Note: the PDK is modified. The flow below ran on ASAP7 with modified .lib files, in which the cells' delays, pin capacitances and power were randomly rescaled. The results are therefore not those of the original ASAP7. The other PDK files (.lef, .gds, wire RC) are unchanged.

**config.mk**
```make
export PLATFORM = asap7
export DESIGN_NAME = alarm_ringer
export DESIGN_NICKNAME = d
export VERILOG_FILES = /design/src/rtl/alarm_ringer.sv
export SDC_FILE = /design/constraint.sdc
export NUM_CORES = 1
export LEC_CHECK = 0
export BUFFER_PORTS_ARGS = -buffer_cell BUFx2_ASAP7_75t_R
export CAP_MARGIN = 10
export CORE_MARGIN = 0.5
export CORE_UTILIZATION = 55
export CORNER = TC
export CTS_BUF_LIST = BUFx8_ASAP7_75t_R
export DETAILED_ROUTE_END_ITERATION = 12
export GPL_TIMING_DRIVEN = 0
export PLACE_DENSITY = 0.8
export SLEW_MARGIN = 15
export SYNTH_ARGS = -nofsm -noshare
export SYNTH_HDL_FRONTEND = slang
export SYNTH_SLANG_ARGS = --single-unit
export TC_NLDM_LIB_FILES = /design/modified/asap7sc7p5t_AO_RVT_TT_nldm_211120.lib /design/modified/asap7sc7p5t_INVBUF_RVT_TT_nldm_220122.lib /design/modified/asap7sc7p5t_OA_RVT_TT_nldm_211120.lib /design/modified/asap7sc7p5t_SIMPLE_RVT_TT_nldm_211120.lib /design/modified/asap7sc7p5t_SEQ_RVT_TT_nldm_220123.lib
```
**constraint.sdc**
```tcl
# times in ps, capacitances in fF
create_clock -name clk -period 400 [get_ports clk]
set_input_delay 80 -clock clk [delete_from_list [all_inputs] [get_ports clk]]
set_output_delay 80 -clock clk [all_outputs]
set_load 5 [all_outputs]
```
**src/rtl/alarm_ringer.sv**
```systemverilog
// Alarm ring sequencer: converts the level-high alarm match into a cadenced,
// gated buzzer tone with stop, limited snooze and automatic ring timeout.
module alarm_ringer #(
   parameter longint unsigned TONE_HALF     = 64'd25000,
   parameter longint unsigned BEEP_ON       = 64'd25000000,
   parameter longint unsigned BEEP_OFF      = 64'd25000000,
   parameter longint unsigned SNOOZE_CYCLES = 64'd250000000,
   parameter longint unsigned RING_TIMEOUT  = 64'd3000000000,
   parameter int unsigned     MAX_SNOOZE    = 3
) (
   input  logic       clk,
   input  logic       rst,
   input  logic       alarm_enable,
   input  logic       match,
   input  logic       stop_btn,
   input  logic       snooze_btn,
   output logic       buzzer,
   output logic       ringing,
   output logic       snoozed,
   output logic [3:0] snooze_count
);

   localparam longint unsigned CAD_MAX = (BEEP_ON > BEEP_OFF) ? BEEP_ON : BEEP_OFF;

   localparam int TW = (TONE_HALF     > 64'd1) ? $clog2(TONE_HALF)     : 1;
   localparam int CW = (CAD_MAX       > 64'd1) ? $clog2(CAD_MAX)       : 1;
   localparam int SW = (SNOOZE_CYCLES > 64'd1) ? $clog2(SNOOZE_CYCLES) : 1;
   localparam int RW = (RING_TIMEOUT  > 64'd1) ? $clog2(RING_TIMEOUT)  : 1;

   localparam logic [TW-1:0] TONE_LAST = TW'(TONE_HALF - 64'd1);
   localparam logic [CW-1:0] ON_LAST   = CW'(BEEP_ON - 64'd1);
   localparam logic [CW-1:0] OFF_LAST  = CW'(BEEP_OFF - 64'd1);
   localparam logic [SW-1:0] SNZ_LAST  = SW'(SNOOZE_CYCLES - 64'd1);
   localparam logic [RW-1:0] RING_LAST = RW'(RING_TIMEOUT - 64'd1);
   localparam logic [3:0]    SNZ_LIMIT = 4'(MAX_SNOOZE);

   typedef enum logic [1:0] {
      S_IDLE   = 2'd0,
      S_RING   = 2'd1,
      S_SNOOZE = 2'd2,
      S_DONE   = 2'd3
   } state_t;

   state_t        state, state_nxt;
   logic          match_prev;
   logic          rise;
   logic [3:0]    count_nxt;

   logic [RW-1:0] ring_cnt, ring_nxt;
   logic [SW-1:0] snz_cnt, snz_nxt;
   logic [CW-1:0] cad_cnt, cad_nxt;
   logic          cad_on, cad_on_nxt;
   logic [TW-1:0] tone_cnt, tone_nxt;
   logic          tone_ph, tone_ph_nxt;
   logic          stay_ring, stay_snz;

   logic          buzzer_nxt, ringing_nxt, snoozed_nxt;

   assign rise = match & ~match_prev;

   // match_prev resets high so a match already present at reset never rings
   always_ff @(posedge clk) begin
      if (rst) begin
         state        <= S_IDLE;
         match_prev   <= 1'b1;
         snooze_count <= '0;
         ring_cnt     <= '0;
         snz_cnt      <= '0;
         cad_cnt      <= '0;
         cad_on       <= 1'b1;
         tone_cnt     <= '0;
         tone_ph      <= 1'b0;
         buzzer       <= 1'b0;
         ringing      <= 1'b0;
         snoozed      <= 1'b0;
      end else begin
         state        <= state_nxt;
         match_prev   <= match;
         snooze_count <= count_nxt;
         ring_cnt     <= ring_nxt;
         snz_cnt      <= snz_nxt;
         cad_cnt      <= cad_nxt;
         cad_on       <= cad_on_nxt;
         tone_cnt     <= tone_nxt;
         tone_ph      <= tone_ph_nxt;
         buzzer       <= buzzer_nxt;
         ringing      <= ringing_nxt;
         snoozed      <= snoozed_nxt;
      end
   end

   always_comb begin
      state_nxt = state;
      count_nxt = snooze_count;
      if (!alarm_enable) begin
         state_nxt = S_IDLE;
         count_nxt = '0;
      end else begin
         case (state)
            S_IDLE: begin
               if (rise) state_nxt = S_RING;
            end
            S_RING: begin
               if (stop_btn) begin
                  state_nxt = S_DONE;
               end else if (snooze_btn) begin
                  // once the snooze budget is spent a snooze press acts as stop
                  if (snooze_count < SNZ_LIMIT) begin
                     state_nxt = S_SNOOZE;
                     count_nxt = snooze_count + 4'd1;
                  end else begin
                     state_nxt = S_DONE;
                  end
               end else if (ring_cnt == RING_LAST) begin
                  state_nxt = S_DONE;
               end
            end
            S_SNOOZE: begin
               if (stop_btn)                  state_nxt = S_DONE;
               else if (snz_cnt == SNZ_LAST)  state_nxt = S_RING;
            end
            S_DONE: begin
               if (!match) begin
                  state_nxt = S_IDLE;
                  count_nxt = '0;
               end
            end
            default: state_nxt = S_IDLE;
         endcase
      end
   end

   // counters run only while the state persists, so any entry starts them at 0
   always_comb begin
      stay_ring   = (state == S_RING)   && (state_nxt == S_RING);
      stay_snz    = (state == S_SNOOZE) && (state_nxt == S_SNOOZE);
      ring_nxt    = stay_ring ? ring_cnt + 1'b1 : '0;
      snz_nxt     = stay_snz  ? snz_cnt  + 1'b1 : '0;
      cad_nxt     = '0;
      cad_on_nxt  = 1'b1;
      tone_nxt    = '0;
      tone_ph_nxt = 1'b0;
      if (stay_ring) begin
         if (cad_on) begin
            if (cad_cnt == ON_LAST) begin
               cad_on_nxt = 1'b0;
            end else begin
               cad_nxt = cad_cnt + 1'b1;
               if (tone_cnt == TONE_LAST) begin
                  tone_ph_nxt = ~tone_ph;
               end else begin
                  tone_nxt    = tone_cnt + 1'b1;
                  tone_ph_nxt = tone_ph;
               end
            end
         end else begin
            // silent phase keeps the tone parked low so each burst starts low
            if (cad_cnt == OFF_LAST) begin
               cad_on_nxt = 1'b1;
            end else begin
               cad_on_nxt = 1'b0;
               cad_nxt    = cad_cnt + 1'b1;
            end
         end
      end
   end

   always_comb begin
      ringing_nxt = (state == S_RING);
      snoozed_nxt = (state == S_SNOOZE);
      buzzer_nxt  = tone_ph & cad_on & (state == S_RING);
   end

endmodule

```
**asap7_excerpts/config.mk**
```make
# From asap7/config.mk (excerpt)
# A value set with ?= is a default, which the design's own settings replace.
export DONT_USE_CELLS          = *x1p*_ASAP7* *xp*_ASAP7*
export DONT_USE_CELLS          += SDF* ICG*
export IO_PLACER_H             ?= M4
export IO_PLACER_V             ?= M5
export PLACE_DENSITY ?= 0.60
export MIN_ROUTING_LAYER       ?= M2
export MIN_CLK_ROUTING_LAYER   ?= M4
export MAX_ROUTING_LAYER       ?= M7
```
**asap7_excerpts/tech.lef**
```lef
# From asap7/lef/asap7_tech_1x_201209.lef (excerpt)
LAYER M2
  TYPE ROUTING ;
  DIRECTION HORIZONTAL ;
  WIDTH 0.018 ;
  PITCH 0.045 0.036 ;
END M2
LAYER M3
  TYPE ROUTING ;
  DIRECTION VERTICAL ;
  PITCH 0.036 ;
  WIDTH 0.018 ;
END M3
LAYER M4
  TYPE ROUTING ;
  DIRECTION HORIZONTAL ;
  PITCH 0.048 ;
  WIDTH 0.024 ;
END M4
LAYER M5
  TYPE ROUTING ;
  DIRECTION VERTICAL ;
  PITCH 0.048 ;
  WIDTH 0.024 ;
END M5
LAYER M6
  TYPE ROUTING ;
  DIRECTION HORIZONTAL ;
  PITCH 0.064 ;
  WIDTH 0.032 ;
END M6
LAYER M7
  TYPE ROUTING ;
  DIRECTION VERTICAL ;
  PITCH 0.064 ;
  WIDTH 0.032 ;
  TYPE ROUTING ;
  DIRECTION VERTICAL ;
END M7
# From asap7/lef/asap7sc7p5t_28_R_1x_220121a.lef (excerpt)
SITE asap7sc7p5t
  CLASS CORE ;
  SIZE 0.054 BY 0.270 ;
END asap7sc7p5t
```
**asap7_excerpts/setRC.tcl**
```tcl
# From asap7/setRC.tcl (excerpt)
# kohm/um and fF/um, for estimates until the routed wires are extracted.
set_layer_rc -layer M2 -resistance 4.62311E-02 -capacitance 1.84542E-01
set_layer_rc -layer M3 -resistance 3.63251E-02 -capacitance 1.53955E-01
set_layer_rc -layer M4 -resistance 2.03083E-02 -capacitance 1.89434E-01
set_layer_rc -layer M5 -resistance 1.93005E-02 -capacitance 1.71593E-01
set_layer_rc -layer M6 -resistance 1.18619E-02 -capacitance 1.76146E-01
set_layer_rc -layer M7 -resistance 1.25311E-02 -capacitance 1.47030E-01
set_wire_rc -signal -resistance 3.23151E-02 -capacitance 1.73323E-01
set_wire_rc -clock -resistance 5.13971E-02 -capacitance 1.44549E-01
```
**asap7_excerpts/modified/cells.lib**
```liberty
/* Modified .lib (not the original ASAP7 values) */
/* Excerpt of the modified library that the flow read. It holds, for a selection of cell families,
   the type with the most total area after synthesis of the first run. Some cells of the worst setup
   path after synthesis of the first run are included. Delay tables are given for some arcs of that
   path, cut to the rows and columns near its slews and loads. Of an arc's conditions, only those
   that set its delay on the path are kept. Further tables are examples, with their first few index
   points only. All files have the units and conditions of the first. Other cells, attributes and
   tables are omitted. */
/* /design/modified/asap7sc7p5t_AO_RVT_TT_nldm_211120.lib (modified) */
library (asap7sc7p5t_AO_RVT_TT_nldm_211120) {
  delay_model : table_lookup;
  capacitive_load_unit (1,ff);
  leakage_power_unit : "1pW";
  time_unit : "1ps";
  voltage_unit : "1V";
  nom_voltage : 0.7;
  lu_table_template (delay_template_7x7_x1) {
    variable_1 : input_net_transition;
    variable_2 : total_output_net_capacitance;
  }
  cell (AO31x2_ASAP7_75t_R) {
    area : 0.23328;
    leakage_power () {
      value : 366.387;
    }
    pin (Y) {
      direction : output;
      function : "(A1 * A2 * A3) + (B)";
      timing () {
        related_pin : "A1";
        timing_sense : positive_unate;
        timing_type : combinational;
        cell_rise (delay_template_7x7_x1) {
          index_1 ("5, 10");
          index_2 ("1.44, 2.88");
          values ( \
            "13.7857, 16.2454", \
            "14.688, 17.1428" \
          );
        }
      }
    }
    pin (A1) {
      direction : input;
      capacitance : 0.974653;
    }
    pin (A2) {
      direction : input;
      capacitance : 0.907227;
    }
    pin (A3) {
      direction : input;
      capacitance : 0.898172;
    }
    pin (B) {
      direction : input;
      capacitance : 0.802362;
    }
  }
}
/* /design/modified/asap7sc7p5t_INVBUF_RVT_TT_nldm_220122.lib (modified) */
library (asap7sc7p5t_INVBUF_RVT_TT_nldm_211120) {
  lu_table_template (delay_template_7x7_x1) {
    variable_1 : input_net_transition;
    variable_2 : total_output_net_capacitance;
  }
  cell (BUFx2_ASAP7_75t_R) {
    area : 0.0729;
    leakage_power () {
      value : 144.612;
    }
    pin (Y) {
      direction : output;
      function : "A";
      timing () {
        related_pin : "A";
        timing_sense : positive_unate;
        timing_type : combinational;
        cell_rise (delay_template_7x7_x1) {
          index_1 ("5, 10, 20");
          index_2 ("1.44, 2.88, 5.76");
          values ( \
            "12.6829, 15.1661, 19.6407", \
            "14.0143, 16.4452, 21.0019", \
            "16.4337, 18.8811, 23.336" \
          );
        }
      }
    }
    pin (A) {
      direction : input;
      capacitance : 0.534279;
    }
  }
  cell (INVx1_ASAP7_75t_R) {
    area : 0.04374;
    leakage_power () {
      value : 59.8558;
    }
    pin (Y) {
      direction : output;
      function : "!A";
      timing () {
        related_pin : "A";
        timing_sense : negative_unate;
        timing_type : combinational;
        cell_rise (delay_template_7x7_x1) {
          index_1 ("5, 10");
          index_2 ("0.72, 1.44, 2.88");
          values ( \
            "4.00615, 5.70792, 9.03379", \
            "5.04563, 6.73722, 10.0415" \
          );
        }
      }
    }
    pin (A) {
      direction : input;
      capacitance : 0.607529;
    }
  }
}
/* /design/modified/asap7sc7p5t_OA_RVT_TT_nldm_211120.lib (modified) */
library (asap7sc7p5t_OA_RVT_TT_nldm_211120) {
  lu_table_template (delay_template_7x7_x1) {
    variable_1 : input_net_transition;
    variable_2 : total_output_net_capacitance;
  }
  cell (OAI21x1_ASAP7_75t_R) {
    area : 0.11664;
    leakage_power () {
      value : 301.183;
    }
    pin (Y) {
      direction : output;
      function : "(!A1 * !A2) + (!B)";
      timing () {
        related_pin : "A1";
        timing_sense : negative_unate;
        timing_type : combinational;
        cell_rise (delay_template_7x7_x1) {
          index_1 ("5, 10");
          index_2 ("0.72, 1.44, 2.88");
          values ( \
            "7.64538, 9.75424, 13.9395", \
            "8.76796, 10.898, 15.1097" \
          );
        }
      }
    }
    pin (A1) {
      direction : input;
      capacitance : 1.01228;
    }
    pin (A2) {
      direction : input;
      capacitance : 0.866772;
    }
    pin (B) {
      direction : input;
      capacitance : 1.13813;
    }
  }
}
/* /design/modified/asap7sc7p5t_SIMPLE_RVT_TT_nldm_211120.lib (modified) */
library (asap7sc7p5t_SIMPLE_RVT_TT_nldm_211120) {
  lu_table_template (delay_template_7x7_x1) {
    variable_1 : input_net_transition;
    variable_2 : total_output_net_capacitance;
  }
  power_lut_template (power_template_7x7_x1) {
    variable_1 : input_transition_time;
    variable_2 : total_output_net_capacitance;
  }
  cell (AND3x1_ASAP7_75t_R) {
    area : 0.08748;
    leakage_power () {
      value : 145.094;
    }
    pin (Y) {
      direction : output;
      function : "(A * B * C)";
      internal_power () {
        related_pin : "C";
        rise_power (power_template_7x7_x1) {
          index_1 ("5, 10");
          index_2 ("0.72, 1.44");
          values ( \
            "0.0769198, 0.0802752", \
            "0.0743904, 0.077592" \
          );
        }
      }
    }
    pin (A) {
      direction : input;
      capacitance : 0.566165;
    }
    pin (B) {
      direction : input;
      capacitance : 0.530894;
    }
    pin (C) {
      direction : input;
      capacitance : 0.530198;
    }
  }
  cell (AND4x1_ASAP7_75t_R) {
    area : 0.10206;
    pin (Y) {
      direction : output;
      function : "(A * B * C * D)";
      timing () {
        related_pin : "D";
        timing_sense : positive_unate;
        timing_type : combinational;
        cell_rise (delay_template_7x7_x1) {
          index_1 ("5, 10");
          index_2 ("0.72, 1.44");
          values ( \
            "33.1392, 37.7989", \
            "34.1565, 38.8157" \
          );
        }
      }
    }
    pin (A) {
      direction : input;
      capacitance : 0.570835;
    }
    pin (B) {
      direction : input;
      capacitance : 0.53042;
    }
    pin (C) {
      direction : input;
      capacitance : 0.527332;
    }
    pin (D) {
      direction : input;
      capacitance : 0.545068;
    }
  }
  cell (NAND2x1_ASAP7_75t_R) {
    area : 0.08748;
    leakage_power () {
      value : 110.395;
    }
    pin (Y) {
      direction : output;
      function : "(!A) + (!B)";
      timing () {
        related_pin : "A";
        timing_sense : negative_unate;
        timing_type : combinational;
        cell_rise (delay_template_7x7_x1) {
          index_1 ("5, 10, 20");
          index_2 ("0.72, 1.44, 2.88");
          values ( \
            "7.26397, 9.33891, 13.386", \
            "8.46475, 10.6078, 14.6413", \
            "11.0255, 13.1281, 17.2117" \
          );
        }
      }
    }
    pin (A) {
      direction : input;
      capacitance : 0.851557;
    }
    pin (B) {
      direction : input;
      capacitance : 0.851685;
    }
  }
  cell (NOR2x1_ASAP7_75t_R) {
    area : 0.08748;
    leakage_power () {
      value : 100.937;
    }
    pin (Y) {
      direction : output;
      function : "(!A * !B)";
      timing () {
        related_pin : "A";
        timing_sense : negative_unate;
        timing_type : combinational;
        cell_rise (delay_template_7x7_x1) {
          index_1 ("5, 10");
          index_2 ("0.72, 1.44, 2.88");
          values ( \
            "9.21118, 11.9957, 17.4812", \
            "10.7035, 13.51, 19.024" \
          );
        }
      }
    }
    pin (A) {
      direction : input;
      capacitance : 0.89121;
    }
    pin (B) {
      direction : input;
      capacitance : 0.90529;
    }
  }
  cell (OR3x1_ASAP7_75t_R) {
    area : 0.08748;
    leakage_power () {
      value : 105.702;
    }
    pin (Y) {
      direction : output;
      function : "(A) + (B) + (C)";
      timing () {
        related_pin : "C";
        timing_sense : positive_unate;
        timing_type : combinational;
        cell_fall (delay_template_7x7_x1) {
          index_1 ("20, 40");
          index_2 ("2.88, 5.76, 11.52");
          values ( \
            "41.4935, 51.9954, 71.5132", \
            "45.3331, 55.8054, 75.3636" \
          );
        }
      }
    }
    pin (A) {
      direction : input;
      capacitance : 0.520528;
    }
    pin (B) {
      direction : input;
      capacitance : 0.486695;
    }
    pin (C) {
      direction : input;
      capacitance : 0.486946;
    }
  }
  cell (XOR2x2_ASAP7_75t_R) {
    area : 0.16038;
    leakage_power () {
      value : 413.98;
    }
    pin (Y) {
      direction : output;
      function : "(A * !B) + (!A * B)";
      timing () {
        related_pin : "B";
        timing_sense : negative_unate;
        timing_type : combinational;
        when : "A";
        cell_rise (delay_template_7x7_x1) {
          index_1 ("20, 40, 80");
          index_2 ("1.44, 2.88");
          values ( \
            "23.021, 25.333", \
            "26.6056, 28.9577", \
            "31.721, 34.0317" \
          );
        }
      }
      internal_power () {
        related_pin : "B";
        when : "!A";
        rise_power (power_template_7x7_x1) {
          index_1 ("5, 10");
          index_2 ("1.44, 2.88");
          values ( \
            "0.156467, 0.16136", \
            "0.154252, 0.159416" \
          );
        }
      }
    }
    pin (A) {
      direction : input;
      capacitance : 1.11421;
    }
    pin (B) {
      direction : input;
      capacitance : 1.17616;
    }
  }
}
/* /design/modified/asap7sc7p5t_SEQ_RVT_TT_nldm_220123.lib (modified) */
library (asap7sc7p5t_SEQ_RVT_TT_nldm_220123) {
  lu_table_template (delay_template_7x7) {
    variable_1 : input_net_transition;
    variable_2 : total_output_net_capacitance;
  }
  power_lut_template (passive_power_template_7x1) {
    variable_1 : input_transition_time;
  }
  cell (DFFHQNx1_ASAP7_75t_R) {
    area : 0.2916;
    leakage_power () {
      value : 241.224;
    }
    pin (QN) {
      direction : output;
      function : "IQN";
      timing () {
        related_pin : "CLK";
        timing_sense : non_unate;
        timing_type : rising_edge;
        cell_fall (delay_template_7x7) {
          index_1 ("5, 10, 20");
          index_2 ("1.44, 2.88");
          values ( \
            "42.0222, 48.9243", \
            "43.4642, 50.367", \
            "46.1807, 53.0821" \
          );
        }
      }
    }
    pin (CLK) {
      direction : input;
      capacitance : 0.479483;
      internal_power () {
        when : "(!D * !QN)";
        fall_power (passive_power_template_7x1) {
          index_1 ("5, 10, 20");
          values ( \
            "0.648436, 0.644558, 0.637892" \
          );
        }
      }
    }
    pin (D) {
      direction : input;
      capacitance : 0.56441;
    }
    ff (IQN,IQNN) {
      clocked_on : "CLK";
      next_state : "!D";
    }
  }
}
```
The following results are with the modified .lib, not the original.
Use of the excerpt's cells after synthesis of the first run
Instances and area
  DFFHQNx1: number 112, area 32.659 um2
  AND3x1: number 50, area 4.374 um2
  XOR2x2: number 27, area 4.330 um2
  OAI21x1: number 34, area 3.966 um2
  OR3x1: number 40, area 3.499 um2
  NAND2x1: number 38, area 3.324 um2
  AND4x1: number 27, area 2.756 um2
  INVx1: number 25, area 1.094 um2
  BUFx2: number 14, area 1.021 um2
  NOR2x1: number 10, area 0.875 um2
  AO31x2: number 1, area 0.233 um2
  other types (20): number 135, area 16.971 um2
  total: number 513, area 75.102 um2

Cell delays on the worst setup path before layout of the first run
Ideal clock, no wire load.
Launch
  path kind: reg-to-reg
  clock arrival at the launching flip-flop: 0.0 ps
Arc by arc
  DFFHQNx1: timing arc CLK->QN, edge in and out rise->fall, slew at the input 0.0 ps, load capacitance 2.25 fF, cell delay 44.5 ps, output arrival 44.5 ps
  OR5x1: timing arc D->Y, edge in and out fall->fall, slew at the input 25.4 ps, load capacitance 3.68 fF, cell delay 65.2 ps, output arrival 109.6 ps
  OR5x1: timing arc E->Y, edge in and out fall->fall, slew at the input 37.5 ps, load capacitance 3.39 fF, cell delay 66.5 ps, output arrival 176.1 ps
  OR3x1: timing arc C->Y, edge in and out fall->fall, slew at the input 35.5 ps, load capacitance 3.89 fF, cell delay 48.2 ps, output arrival 224.2 ps
  OR4x1: timing arc D->Y, edge in and out fall->fall, slew at the input 33.4 ps, load capacitance 2.04 fF, cell delay 49.6 ps, output arrival 273.8 ps
  XOR2x2: timing arc B->Y, edge in and out fall->rise, slew at the input 23.8 ps, load capacitance 0.55 fF, cell delay 22.3 ps, output arrival 296.1 ps
  AND4x1: timing arc D->Y, edge in and out rise->rise, slew at the input 5.5 ps, load capacitance 0.56 fF, cell delay 32.2 ps, output arrival 328.3 ps
End of the path
  arrival: 328.3 ps
  data required time: 382.7 ps
  path slack: 54.4 ps

The following results are with the modified .lib, not the original.
==> results of run 1 <==
## cell families after synthesis
| group | after synthesis | synth area share |
|---|---|---|
| buffers and inverters | 47 | 0.0414 |
| XOR/XNOR | 35 | 0.0747 |
| AO/OA/AOI/OAI | 45 | 0.0711 |
| AND/OR/NAND/NOR | 274 | 0.378 |
| flip-flops | 112 | 0.435 |
## layer usage
layer / GRT usage / up-vias / share of wire
M1: - / 1864 / -
M2: 0.217 / 2504 / 0.43
M3: 0.163 / 156 / 0.49
M4: 0.0203 / 16 / 0.058
M5: 0.0295 / 0 / 0.018
M6: 0 / 0 / 0
M7: 0 / - / 0
## layout by cell type (no fill, tap or decap), drive strengths merged, types with 8 or more instances in the layout
master,instances
XOR2,27
OR4,17
AND5,12
BUF,44
AND4,27
OAI21,34
XNOR2,8
OR3,40
OR5,14
AND2,26
OR2,22
NOR2,10
INV,29
NAND2,38
AND3,65
DFFHQN,112
## worst min-delay path by stage
stage / endpoint / depth (start not counted)
6_report: state[0] / 2
5_1_grt: state[0] / 2
4_1_cts: state[0] / 2
3_5_place_dp: snooze_count[3] / 2
3_3_place_gp: snooze_count[3] / 2
2_1_floorplan: snz_cnt[4] / 2
## state kept, by name (all words and copies together), names as in the netlist
register,cells
ring_cnt,32
snz_cnt,28
cad_cnt,25
tone_cnt,15
snooze_count,4
state,2
buzzer,1
cad_on,1
match_prev,1
ringing,1
snoozed,1
tone_ph,1
## cell type report
cell class | instances | area (um^2)
Timing Repair Buffer | 12 | 0.875
Clock inverter | 4 | 0.277
Sequential cell | 112 | 32.7
Tap cell | 86 | 2.51
Clock buffer | 10 | 1.75
Multi-Input combinational cell | 354 | 39.3
Inverter | 25 | 1.09
Buffer | 22 | 2.01
Fill cell | 613 | 54.3
## worst reg2reg max path: stages (launching register included)
cell	delay (ps)
DFFHQNx1	52
OR5x1	69
OR5x1	70
OR3x1	51
OR4x1	52
XOR2x2	23
AND4x1	33
## per-stage QoR
stage / power, mW / util / instance area [um^2] / hold slack (ps) / setup slack [ps]
floorplan: 0.393 / - / 75.1 / 53.6 / 54.4
finish: 0.571 / 0.597 / 80.5 / 51.0 / 37.6
CTS: 0.574 / 0.597 / 80.5 / 50.3 / 40.9
global route: 0.582 / 0.597 / 80.5 / 49.0 / 29.4
global placement: 0.395 / 0.582 / 78.5 / 52.0 / 42.4
detailed placement: 0.395 / 0.582 / 78.5 / 52.8 / 40.0
## power breakdown
| group | leakage (nW) | internal (mW) | switching, mW |
|---|---|---|---|
| Combinational | 68.8 | 0.00254 | 0.00381 |
| Sequential | 25.7 | 0.377 | 0.000359 |
| Clock | 2.86 | 0.0818 | 0.105 |
==> out/qor.txt, run 1 <==
Die Y-Extent -> 12.7 um
Critical path's largest stage delay -> 70 ps
# setup viols final -> 0
DRT iter0 DRCs -> 91
Area of the die -> 161 um^2
Async SR Flop Fraction -> 0
Final Non-Filler Cells -> 625
Routed Antenna Nets -> 0
Synth cell types -> 31
Setup TNS -> 0 ps
R2r worst-path depth -> 6
WP data arrival -> 392 ps
RSZ-0062 raised after global routing -> no
Final clock skew -> 3.32 ps
Vias per cell -> 7.26
Sequential share of the synthesized area -> 0.435
Clock transition at path regs -> 16 ps
Post-cts gate resize count -> 0
Setup slack, reg-to-reg -> 38 ps
IO Port Bufs -> 12
Largest net degree at the start of global routing -> 17
M3 routed wirelength -> 533 um
DR vias -> 4,540
Top delay family on crit path -> simple AND/OR/NAND/NOR gates
Clock sinks -> 112
Synth area leaders -> DFFHQNx1, AND3x1, XOR2x2, OAI21x1, OR3x1
Critical Path Stages -> 6
Horiz. Die Dim -> 12.7 um
DRT M2 WL -> 473 um
Critical path endpoint -> tone_cnt[14]
RR Endpoint -> tone_cnt[14]
GRT Residual Overflow -> 0
Worst setup path start -> tone_cnt[3]
Share of layout cells above drive strength 1 -> 0.299
Worst path slowest cell -> OR5x1
CP Data Required Time -> 430 ps
GRT Resource Usage Total -> 0.0875
PD cells -> 7090 mW/mm^2
Crit path time final -> 362 ps
# DRC -> 0
Worst r2r src -> tone_cnt[3]
DRT Wirelength -> 1090 um
Yosys top cell area share -> 0.435
Worst slew margin -> 0.771
Syn avg cell area -> 0.146 um^2
First-pass GRT wire length -> 1860 um
Dpl hpwl -> 783 um
CP Launch Type -> flop
Post-CTS Setup Bufs -> 0
Post-synth top area cell -> DFFHQNx1
Antenna Cells -> 0
Cts hold-fix bufs -> 0
Achievable Freq -> 2.76 GHz
Gpl congestion -> 0.543
Drt first pass iters -> 5
Worst hold start -> rst
Worst hold path class -> in2reg
Synth Warn # -> 1
P&R area growth vs syn -> 7.20%
#FFs+latches synth -> 112
Tcrit/Tclk final -> 0.906
Peak fanout along the critical path -> 5
Most common cell in the synthesized netlist -> DFFHQNx1
Mapped Cells -> 513
CP endpoint kind -> flop
Final hold viol count -> 0
Core area -> 135 um^2
Clock latency on the worst-skew pair -> 41 ps
Ys flop type -> DFFHQNx1
Routed len/inst -> 1.75 um
Std-Cell Rows -> 43
Post-Synthesis Net Count -> 519
Num CTS Buffers -> 9
CP Class -> reg2reg
CP cell instances -> OR5x1 > OR5x1 > OR3x1 > OR4x1 > XOR2x2 > AND4x1
# H-tree levels -> 3
Max Slew Vio Count -> 0
Clock Tree Buf Depth -> 2
Status -> completed
TritonCTS clock tree -> done
I/O pin cnt -> 13
Post-synth top cells -> DFFHQNx1, AND3x1, OR3x1
Post-Syn Area -> 75.1 um^2
Worst Tran Pin Value -> 73.3 ps
Max-cap viol count -> 0
Root buf cell -> BUFx8
Cell mode on critical path -> OR5x1
Worst path bufs/invs -> 0
Number of global-route vias before repair -> 4,231
Leakage -> 97.3 nW
Placed cells -> 611
VDD IR-drop max -> 0.00272 V
Starting Density -> 0.557
Routed M4 length -> 63 um
Final #Nets -> 542
(Power assumes the default switching activity.)
==> run 2, diff against run 1 <==
Settings changed: ABC_AREA set to 1.
The following results are with the modified .lib, not the original.
==> run 2 against run 1 <==
Net effect: clock power rose by 13%; non-clock buffer count fell by 9; fmax is 39% higher; cell count rose by 35%; combinational power grew 16%; synthesized area grew 22%; highest routed layer unchanged.
==> out/qor.txt, run 2 <==
Async SR Flop Fraction -> 0 (unchanged)
# DRC -> 0 (unchanged)
DR vias -> 5,318 (was 4,540)
Clock latency on the worst-skew pair -> 41 ps (about the same)
Worst slew margin -> 0.795 (was 0.771)
Post-cts gate resize count -> 0 (unchanged)
Synth area leaders -> DFFHQNx1, NAND2x1, NOR2x1, INVx1, AOI211x1 (was DFFHQNx1, AND3x1, XOR2x2, OAI21x1, OR3x1)
Most common cell in the synthesized netlist -> INVx1 (was DFFHQNx1)
CP Launch Type -> flop (unchanged)
First-pass GRT wire length -> 2190 um (was 1860 um)
Starting Density -> 0.561 (was 0.557)
Max-cap viol count -> 0 (unchanged)
Drt first pass iters -> 3 (was 5)
Final clock skew -> 3.32 ps (about the same)
TritonCTS clock tree -> done (unchanged)
Largest register FFs -> 32 (unchanged)
Int Power -> 0.482 mW (was 0.461 mW)
Comb pwr share -> 0.013 (was 0.011)
Leakage -> 101 nW (was 97.3 nW)
Top delay family on crit path -> simple AND/OR/NAND/NOR gates (unchanged)
Cell mode on critical path -> NOR2x2 (was OR5x1)
Status -> completed (unchanged)
Critical path's largest stage delay -> 58 ps (was 70 ps)
Sw Pwr -> 0.113 mW (was 0.109 mW)
Worst path slowest cell -> DFFHQNx1 (was OR5x1)
Post-Synthesis Net Count -> 727 (was 519)
Worst path bufs/invs -> 2 (was 0)
Root buf cell -> BUFx8 (unchanged)
# setup viols final -> 0 (unchanged)
VDD IR-drop max -> 0.00234 V (was 0.00272 V)
Clock Tree Buf Depth -> 2 (unchanged)
PD cells -> 6110 mW/mm^2 (was 7090 mW/mm^2)
Gpl congestion -> 0.541 (was 0.543)
Yosys top cell area share -> 0.357 (was 0.435)
Tcrit/Tclk final -> 0.653 (was 0.906)
Power share of the clock group -> 0.354 (was 0.328)
Std-Cell Rows -> 47 (was 43)
Routing usage on M2 -> 0.186 (was 0.217)
Flop pwr share -> 0.634 (was 0.661)
Vias per cell -> 6.32 (was 7.26)
# H-tree levels -> 3 (unchanged)
Largest net degree at the start of global routing -> 17 (unchanged)
Worst Tran Pin Value -> 65.7 ps (was 73.3 ps)
Final core occ -> 0.597 (about the same)
CP endpoint kind -> flop (unchanged)
Grt M4 use -> 0.0154 (was 0.0203)
Routed len/inst -> 1.47 um (was 1.75 um)
GRT Resource Usage Total -> 0.0839 (was 0.0875)
Crit path time final -> 261 ps (was 362 ps)
GRT Residual Overflow -> 0 (unchanged)
Dpl hpwl -> 954 um (was 783 um)
Syn avg cell area -> 0.127 um^2 (was 0.146 um^2)
CP cell instances -> NOR2x2 > NAND2x2 > NOR2x2 > NAND2x1 > OAI21x1 > AOI21x1 > NAND2x1 > AOI21x1 > NAND3x1 > NOR2x2 > INVx2 > BUFx12f > NOR2x2 (was OR5x1 > OR5x1 > OR3x1 > OR4x1 > XOR2x2 > AND4x1)
Post-synth top area cell -> DFFHQNx1 (unchanged)
Clock transition at path regs -> 15 ps (was 16 ps)
Number of global-route vias before repair -> 5,264 (was 4,231)
Antenna Cells -> 0 (unchanged)
Sequential share of the synthesized area -> 0.357 (was 0.435)
CP Class -> reg2reg (unchanged)
Achievable Freq -> 3.83 GHz (was 2.76 GHz)
Horiz. Die Dim -> 13.9 um (was 12.7 um)
DRT iter0 DRCs -> 95 (was 91)
Post-CTS Setup Bufs -> 0 (unchanged)
Setup TNS -> 0 ps (unchanged)
Post-Syn Area -> 91.4 um^2 (was 75.1 um^2)
Area of the die -> 193 um^2 (was 161 um^2)
Die Y-Extent -> 13.9 um (was 12.7 um)
Post-synth top cells -> INVx1, NAND2x1, DFFHQNx1 (was DFFHQNx1, AND3x1, OR3x1)
DRT Wirelength -> 1240 um (was 1090 um)
Synth Warn # -> 1 (unchanged)
Worst hold path class -> reg2reg (was in2reg)
Routed Antenna Nets -> 0 (unchanged)
Share of layout cells above drive strength 1 -> 0.170 (was 0.299)
Commonest non-fill, non-tap cell in the layout -> INVx1 (was DFFHQNx1)
Biggest register -> ring_cnt (unchanged)
Max Slew Vio Count -> 0 (unchanged)
RSZ-0062 raised after global routing -> no (unchanged)
Peak fanout along the critical path -> 10 (was 5)
Commonest cells after routing, fill and taps aside -> INVx1, NAND2x1, DFFHQNx1 (was DFFHQNx1, AND3x1, OR3x1)
CP Data Required Time -> 430 ps (about the same)
Top Registers -> ring_cnt: 32 flops, snz_cnt: 28 flops, cad_cnt: 25 flops (unchanged)
Final hold viol count -> 0 (unchanged)
IO Port Bufs -> 11 (was 12)
Cts hold-fix bufs -> 0 (unchanged)
Layer carrying the most global-route usage -> M2 (unchanged)
WP data arrival -> 291 ps (was 392 ps)
Grt M3 use -> 0.180 (was 0.163)
Num CTS Buffers -> 9 (unchanged)
Synth cell types -> 31 (unchanged)
I/O pin cnt -> 13 (unchanged)
Ys flop type -> DFFHQNx1 (unchanged)
Core area -> 163 um^2 (was 135 um^2)
P&R area growth vs syn -> 6.55% (was 7.20%)
Mapped Cells -> 721 (was 513)
Final #Nets -> 749 (was 542)
#FFs+latches synth -> 112 (unchanged)
Clock sinks -> 112 (unchanged)
Sw frac -> 0.191 (was 0.192)
## run 2: cell types whose count changed in the layout (fill, tap and decap cells not counted), moves of 19 or more
| cell | delta |
|---|---|
| INVx1 | +107 |
| NAND3x1 | +28 |
| AOI211x1 | +31 |
| AO21x1 | +25 |
| AND3x1 | -34 |
| NAND2x1 | +89 |
| NOR2x2 | +19 |
| NOR2x1 | +58 |
| AOI21x1 | +24 |
| OR3x1 | -25 |
| OAI21x1 | -23 |
## run 2: worst paths after layout
path / cells past startpoint / slack [ps] / from / endpoint
setup / recovery: 13 / 139 / ring_cnt[0] / tone_cnt[7]
hold / removal: 1 / 41 / ring_cnt[29] / ring_cnt[29]
setup reg to reg: 13 / 139 / ring_cnt[0] / tone_cnt[7]
hold reg to reg: 1 / 41 / ring_cnt[29] / ring_cnt[29]
## run 2: worst register-to-register path: cells and delay by family (launching register included)
family | cells | stage delay (ps)
and+or+nand+nor | 8 | 126
DFF | 1 | 58
AOI/OAI and AO/OA | 3 | 39
buffers and inverters | 2 | 28
## run 2: layout make-up
class | count | area, um^2
multi-input combinational | 454 | 50.5
tap | 94 | 2.74
clock inverter | 3 | 0.175
sequential | 112 | 32.7
buffer | 14 | 1.85
timing repair buffer | 11 | 0.802
inverter | 141 | 6.36
clock buffer | 13 | 2.27
fill | 809 | 65.7
## run 2: through the flow
step                      area (um^2)  hold WS [ps]  total power, mW  setup WS, ps  cells
after floorplan                  91.4          39.5            0.394           152    721
after global placement           95.0          40.5            0.396           127    826
after detailed placement         95.0          41.8            0.396           126    826
after CTS                        97.4          41.8            0.598           140    842
after global routing             97.4          43.3            0.607           125    842
final                            97.4          41.1            0.595           139    842
## run 2: cells by family after synthesis
family / synth area share
AND/OR/NAND/NOR: 0.364
flip-flops: 0.357
AO/OA/AOI/OAI: 0.135
buffers and inverters: 0.0898
XOR/XNOR: 0.0544
## run 2: power by group through the flow
| stage | clock (mW) | sequential, mW | combinational (mW) |
|---|---|---|---|
| final | 0.211 | 0.377 | 0.00747 |
| after global routing | 0.223 | 0.377 | 0.00788 |
| after CTS | 0.213 | 0.377 | 0.00752 |
| after detailed placement | 0 | 0.389 | 0.00750 |
| after global placement | 0 | 0.389 | 0.00744 |
| after floorplan | 0 | 0.389 | 0.00567 |
## run 2: per-layer routing
layer | vias to the layer above | wire (um)
M5 | 0 | 22
M6 | 0 | 0
M4 | 19 | 46
M3 | 116 | 664
M1 | 2296 | -
M2 | 2887 | 508
M7 | - | 0
==> run 3, diff against run 2 <==
Clock period 400 ps to 241 ps, I/O delays scaled along.
The following results are with the modified .lib, not the original.
==> run 3 against run 2 <==
Net effect: the flow now finishes with violations (setup timing); flip-flop and latch count unchanged; non-clock buffer count increased by 46; final area rose by 4.7%; critical path depth did not move; clock-buffer cell count stayed put; hold slack worse by 19 ps; global-route usage rose by 0.26 points; utilization up 2.8 points; sequential power grew 66%; worst setup slack worse by 140 ps; total power up 66%.
==> out/qor.txt, run 3 (same netlist as run 2, synthesis figures left out) <==
Biggest register -> ring_cnt (unchanged)
CP Class -> reg2reg (unchanged)
PD cells -> 9700 mW/mm^2 (was 6110 mW/mm^2)
Num CTS Buffers -> 9 (unchanged)
Routed Antenna Nets -> 0 (unchanged)
Clock Tree Buf Depth -> 2 (unchanged)
Core area -> 163 um^2 (unchanged)
Top Registers -> ring_cnt: 32 flops, snz_cnt: 28 flops, cad_cnt: 25 flops (unchanged)
# H-tree levels -> 3 (unchanged)
Worst slew margin -> 0.794 (was 0.795)
Vias per cell -> 6.23 (was 6.32)
Commonest non-fill, non-tap cell in the layout -> INVx1 (unchanged)
DRT Wirelength -> 1310 um (was 1240 um)
CP Data Required Time -> 270 ps (was 430 ps)
Die Y-Extent -> 13.9 um (unchanged)
P&R area growth vs syn -> 11.6% (was 6.55%)
WP data arrival -> 272 ps (was 291 ps)
Clock latency on the worst-skew pair -> 42 ps (was 41 ps)
Status -> finished with violations (was completed)
Final hold viol count -> 0 (unchanged)
Achievable Freq -> 4.11 GHz (was 3.83 GHz)
Setup WS post-layout -> -2.25 ps (was 139 ps)
Largest register FFs -> 32 (unchanged)
Drt first pass iters -> 3 (unchanged)
Gpl congestion -> 0.542 (was 0.541)
Worst hold path class -> in2reg (was reg2reg)
Final #Nets -> 795 (was 749)
Horiz. Die Dim -> 13.9 um (unchanged)
Critical path's largest stage delay -> 51 ps (was 58 ps)
Final core occ -> 0.625 (was 0.597)
TritonCTS clock tree -> done (unchanged)
GRT Residual Overflow -> 0 (unchanged)
Antenna Cells -> 0 (unchanged)
Routed len/inst -> 1.48 um (was 1.47 um)
Worst Tran Pin Value -> 65.9 ps (was 65.7 ps)
Root buf cell -> BUFx8 (unchanged)
Total Power -> 0.990 mW (was 0.595 mW)
# setup viols final -> 25 (was 0)
Final clock skew -> 3.81 ps (was 3.32 ps)
CP Launch Type -> flop (unchanged)
Top delay family on crit path -> simple AND/OR/NAND/NOR gates (unchanged)
Share of layout cells above drive strength 1 -> 0.228 (was 0.170)
Worst path slowest cell -> DFFHQNx1 (unchanged)
CP endpoint kind -> flop (unchanged)
Largest net degree at the start of global routing -> 17 (unchanged)
DR vias -> 5,529 (was 5,318)
Peak fanout along the critical path -> 6 (was 10)
Clock transition at path regs -> 16 ps (was 15 ps)
Area of the die -> 193 um^2 (unchanged)
GRT Resource Usage Total -> 0.0865 (was 0.0839)
Worst path bufs/invs -> 5 (was 2)
Crit path time final -> 243 ps (was 261 ps)
CP cell instances -> NOR2x2 > NAND2x2 > INVx2 > NAND3x1 > INVx1 > NAND3x1 > AO21x1 > AOI21x1 > BUFx6f > OR2x2 > BUFx6f > BUFx3 > AOI211x1 (was NOR2x2 > NAND2x2 > NOR2x2 > NAND2x1 > OAI21x1 > AOI21x1 > NAND2x1 > AOI21x1 > NAND3x1 > NOR2x2 > INVx2 > BUFx12f > NOR2x2)
Commonest cells after routing, fill and taps aside -> INVx1, NAND2x1, DFFHQNx1 (unchanged)
DRT iter0 DRCs -> 89 (was 95)
RSZ-0062 raised after global routing -> yes (was no)
Tcrit/Tclk final -> 1.01 (was 0.653)
I/O pin cnt -> 13 (unchanged)
Starting Density -> 0.561 (unchanged)
Dpl hpwl -> 975 um (was 954 um)
# DRC -> 0 (unchanged)
IO Port Bufs -> 11 (unchanged)
Clock sinks -> 112 (unchanged)
Std-Cell Rows -> 47 (unchanged)
Leakage -> 112 nW (was 101 nW)
Max-cap viol count -> 0 (unchanged)
Failing checks -> setup timing
VDD IR-drop max -> 0.00316 V (was 0.00234 V)
Max Slew Vio Count -> 0 (unchanged)
First-pass GRT wire length -> 2250 um (was 2190 um)
Number of global-route vias before repair -> 5,409 (was 5,264)
[run 3: cell types whose count changed in the layout (fill, tap and decap cells not counted), sizes merged]
cell	previous run	this run
BUF	38	84
INV	144	143
[run 3: metrics by stage]
step	hold slack (ps)	cells	setup WS (ps)	cell area [um^2]	TNS [ps]
floorplan	39.5	721	0.401	91.4	0
global placement	40.5	826	-17.8	95.0	-693
detailed placement	42.3	826	-20.2	95.0	-869
CTS	21.4	855	0.0693	98.7	0
global route	21.1	887	-11.4	102	-278
finish	22.2	887	-2.25	102	-35.9
[run 3: worst min-delay path, stage by stage]
cell	delay, ps
BUFx2	13
INVx1	7
NAND2x1	6
[run 3: what timing repair did]
action | 4_1_cts | 5_1_grt
setup buffers | 14 | 31
gates cloned | 0 | 1
hold buffers | 0 | 0
hold endpoints to repair | 0 | 0
setup endpoints to repair | 77 | 63
pin swaps | 2 | 17
resized for setup | 3 | 11
[run 3: final timing paths]
kind	endpoint	start	cells after the start	slack (ps)
worst max-delay path	snz_cnt[3]	snz_cnt[1]	13	-2
worst min-delay path	match_prev	match	3	22
worst max register to register	snz_cnt[3]	snz_cnt[1]	13	-2
worst min register to register	ring_cnt[29]	ring_cnt[29]	1	42
[run 3: cell type report]
type / instances / area, um^2
repair buffers: 57 / 4.81
fillers: 806 / 61.1
multi-input cells: 454 / 50.9
plain buffers: 14 / 2.07
clock inverters: 2 / 0.146
flip-flops and latches: 112 / 32.7
clock buffers: 13 / 2.27
inverters: 141 / 6.40
well taps: 94 / 2.74
[run 3: report_power, final]
part / internal, mW / switching, mW / leakage [nW] / total, mW
combinational: 0.00467 / 0.00869 / 82.6 / 0.0134
sequential: 0.625 / 0.000416 / 25.7 / 0.626
clock: 0.170 / 0.181 / 3.47 / 0.351
[run 3: metal layers]
layer,vias up,global-route usage,wire (um)
M1,2387,-,-
M2,2990,0.192,519
M3,129,0.184,717
M4,23,0.0152,46
M5,0,0.0274,26
M6,0,0,0
M7,-,0,0
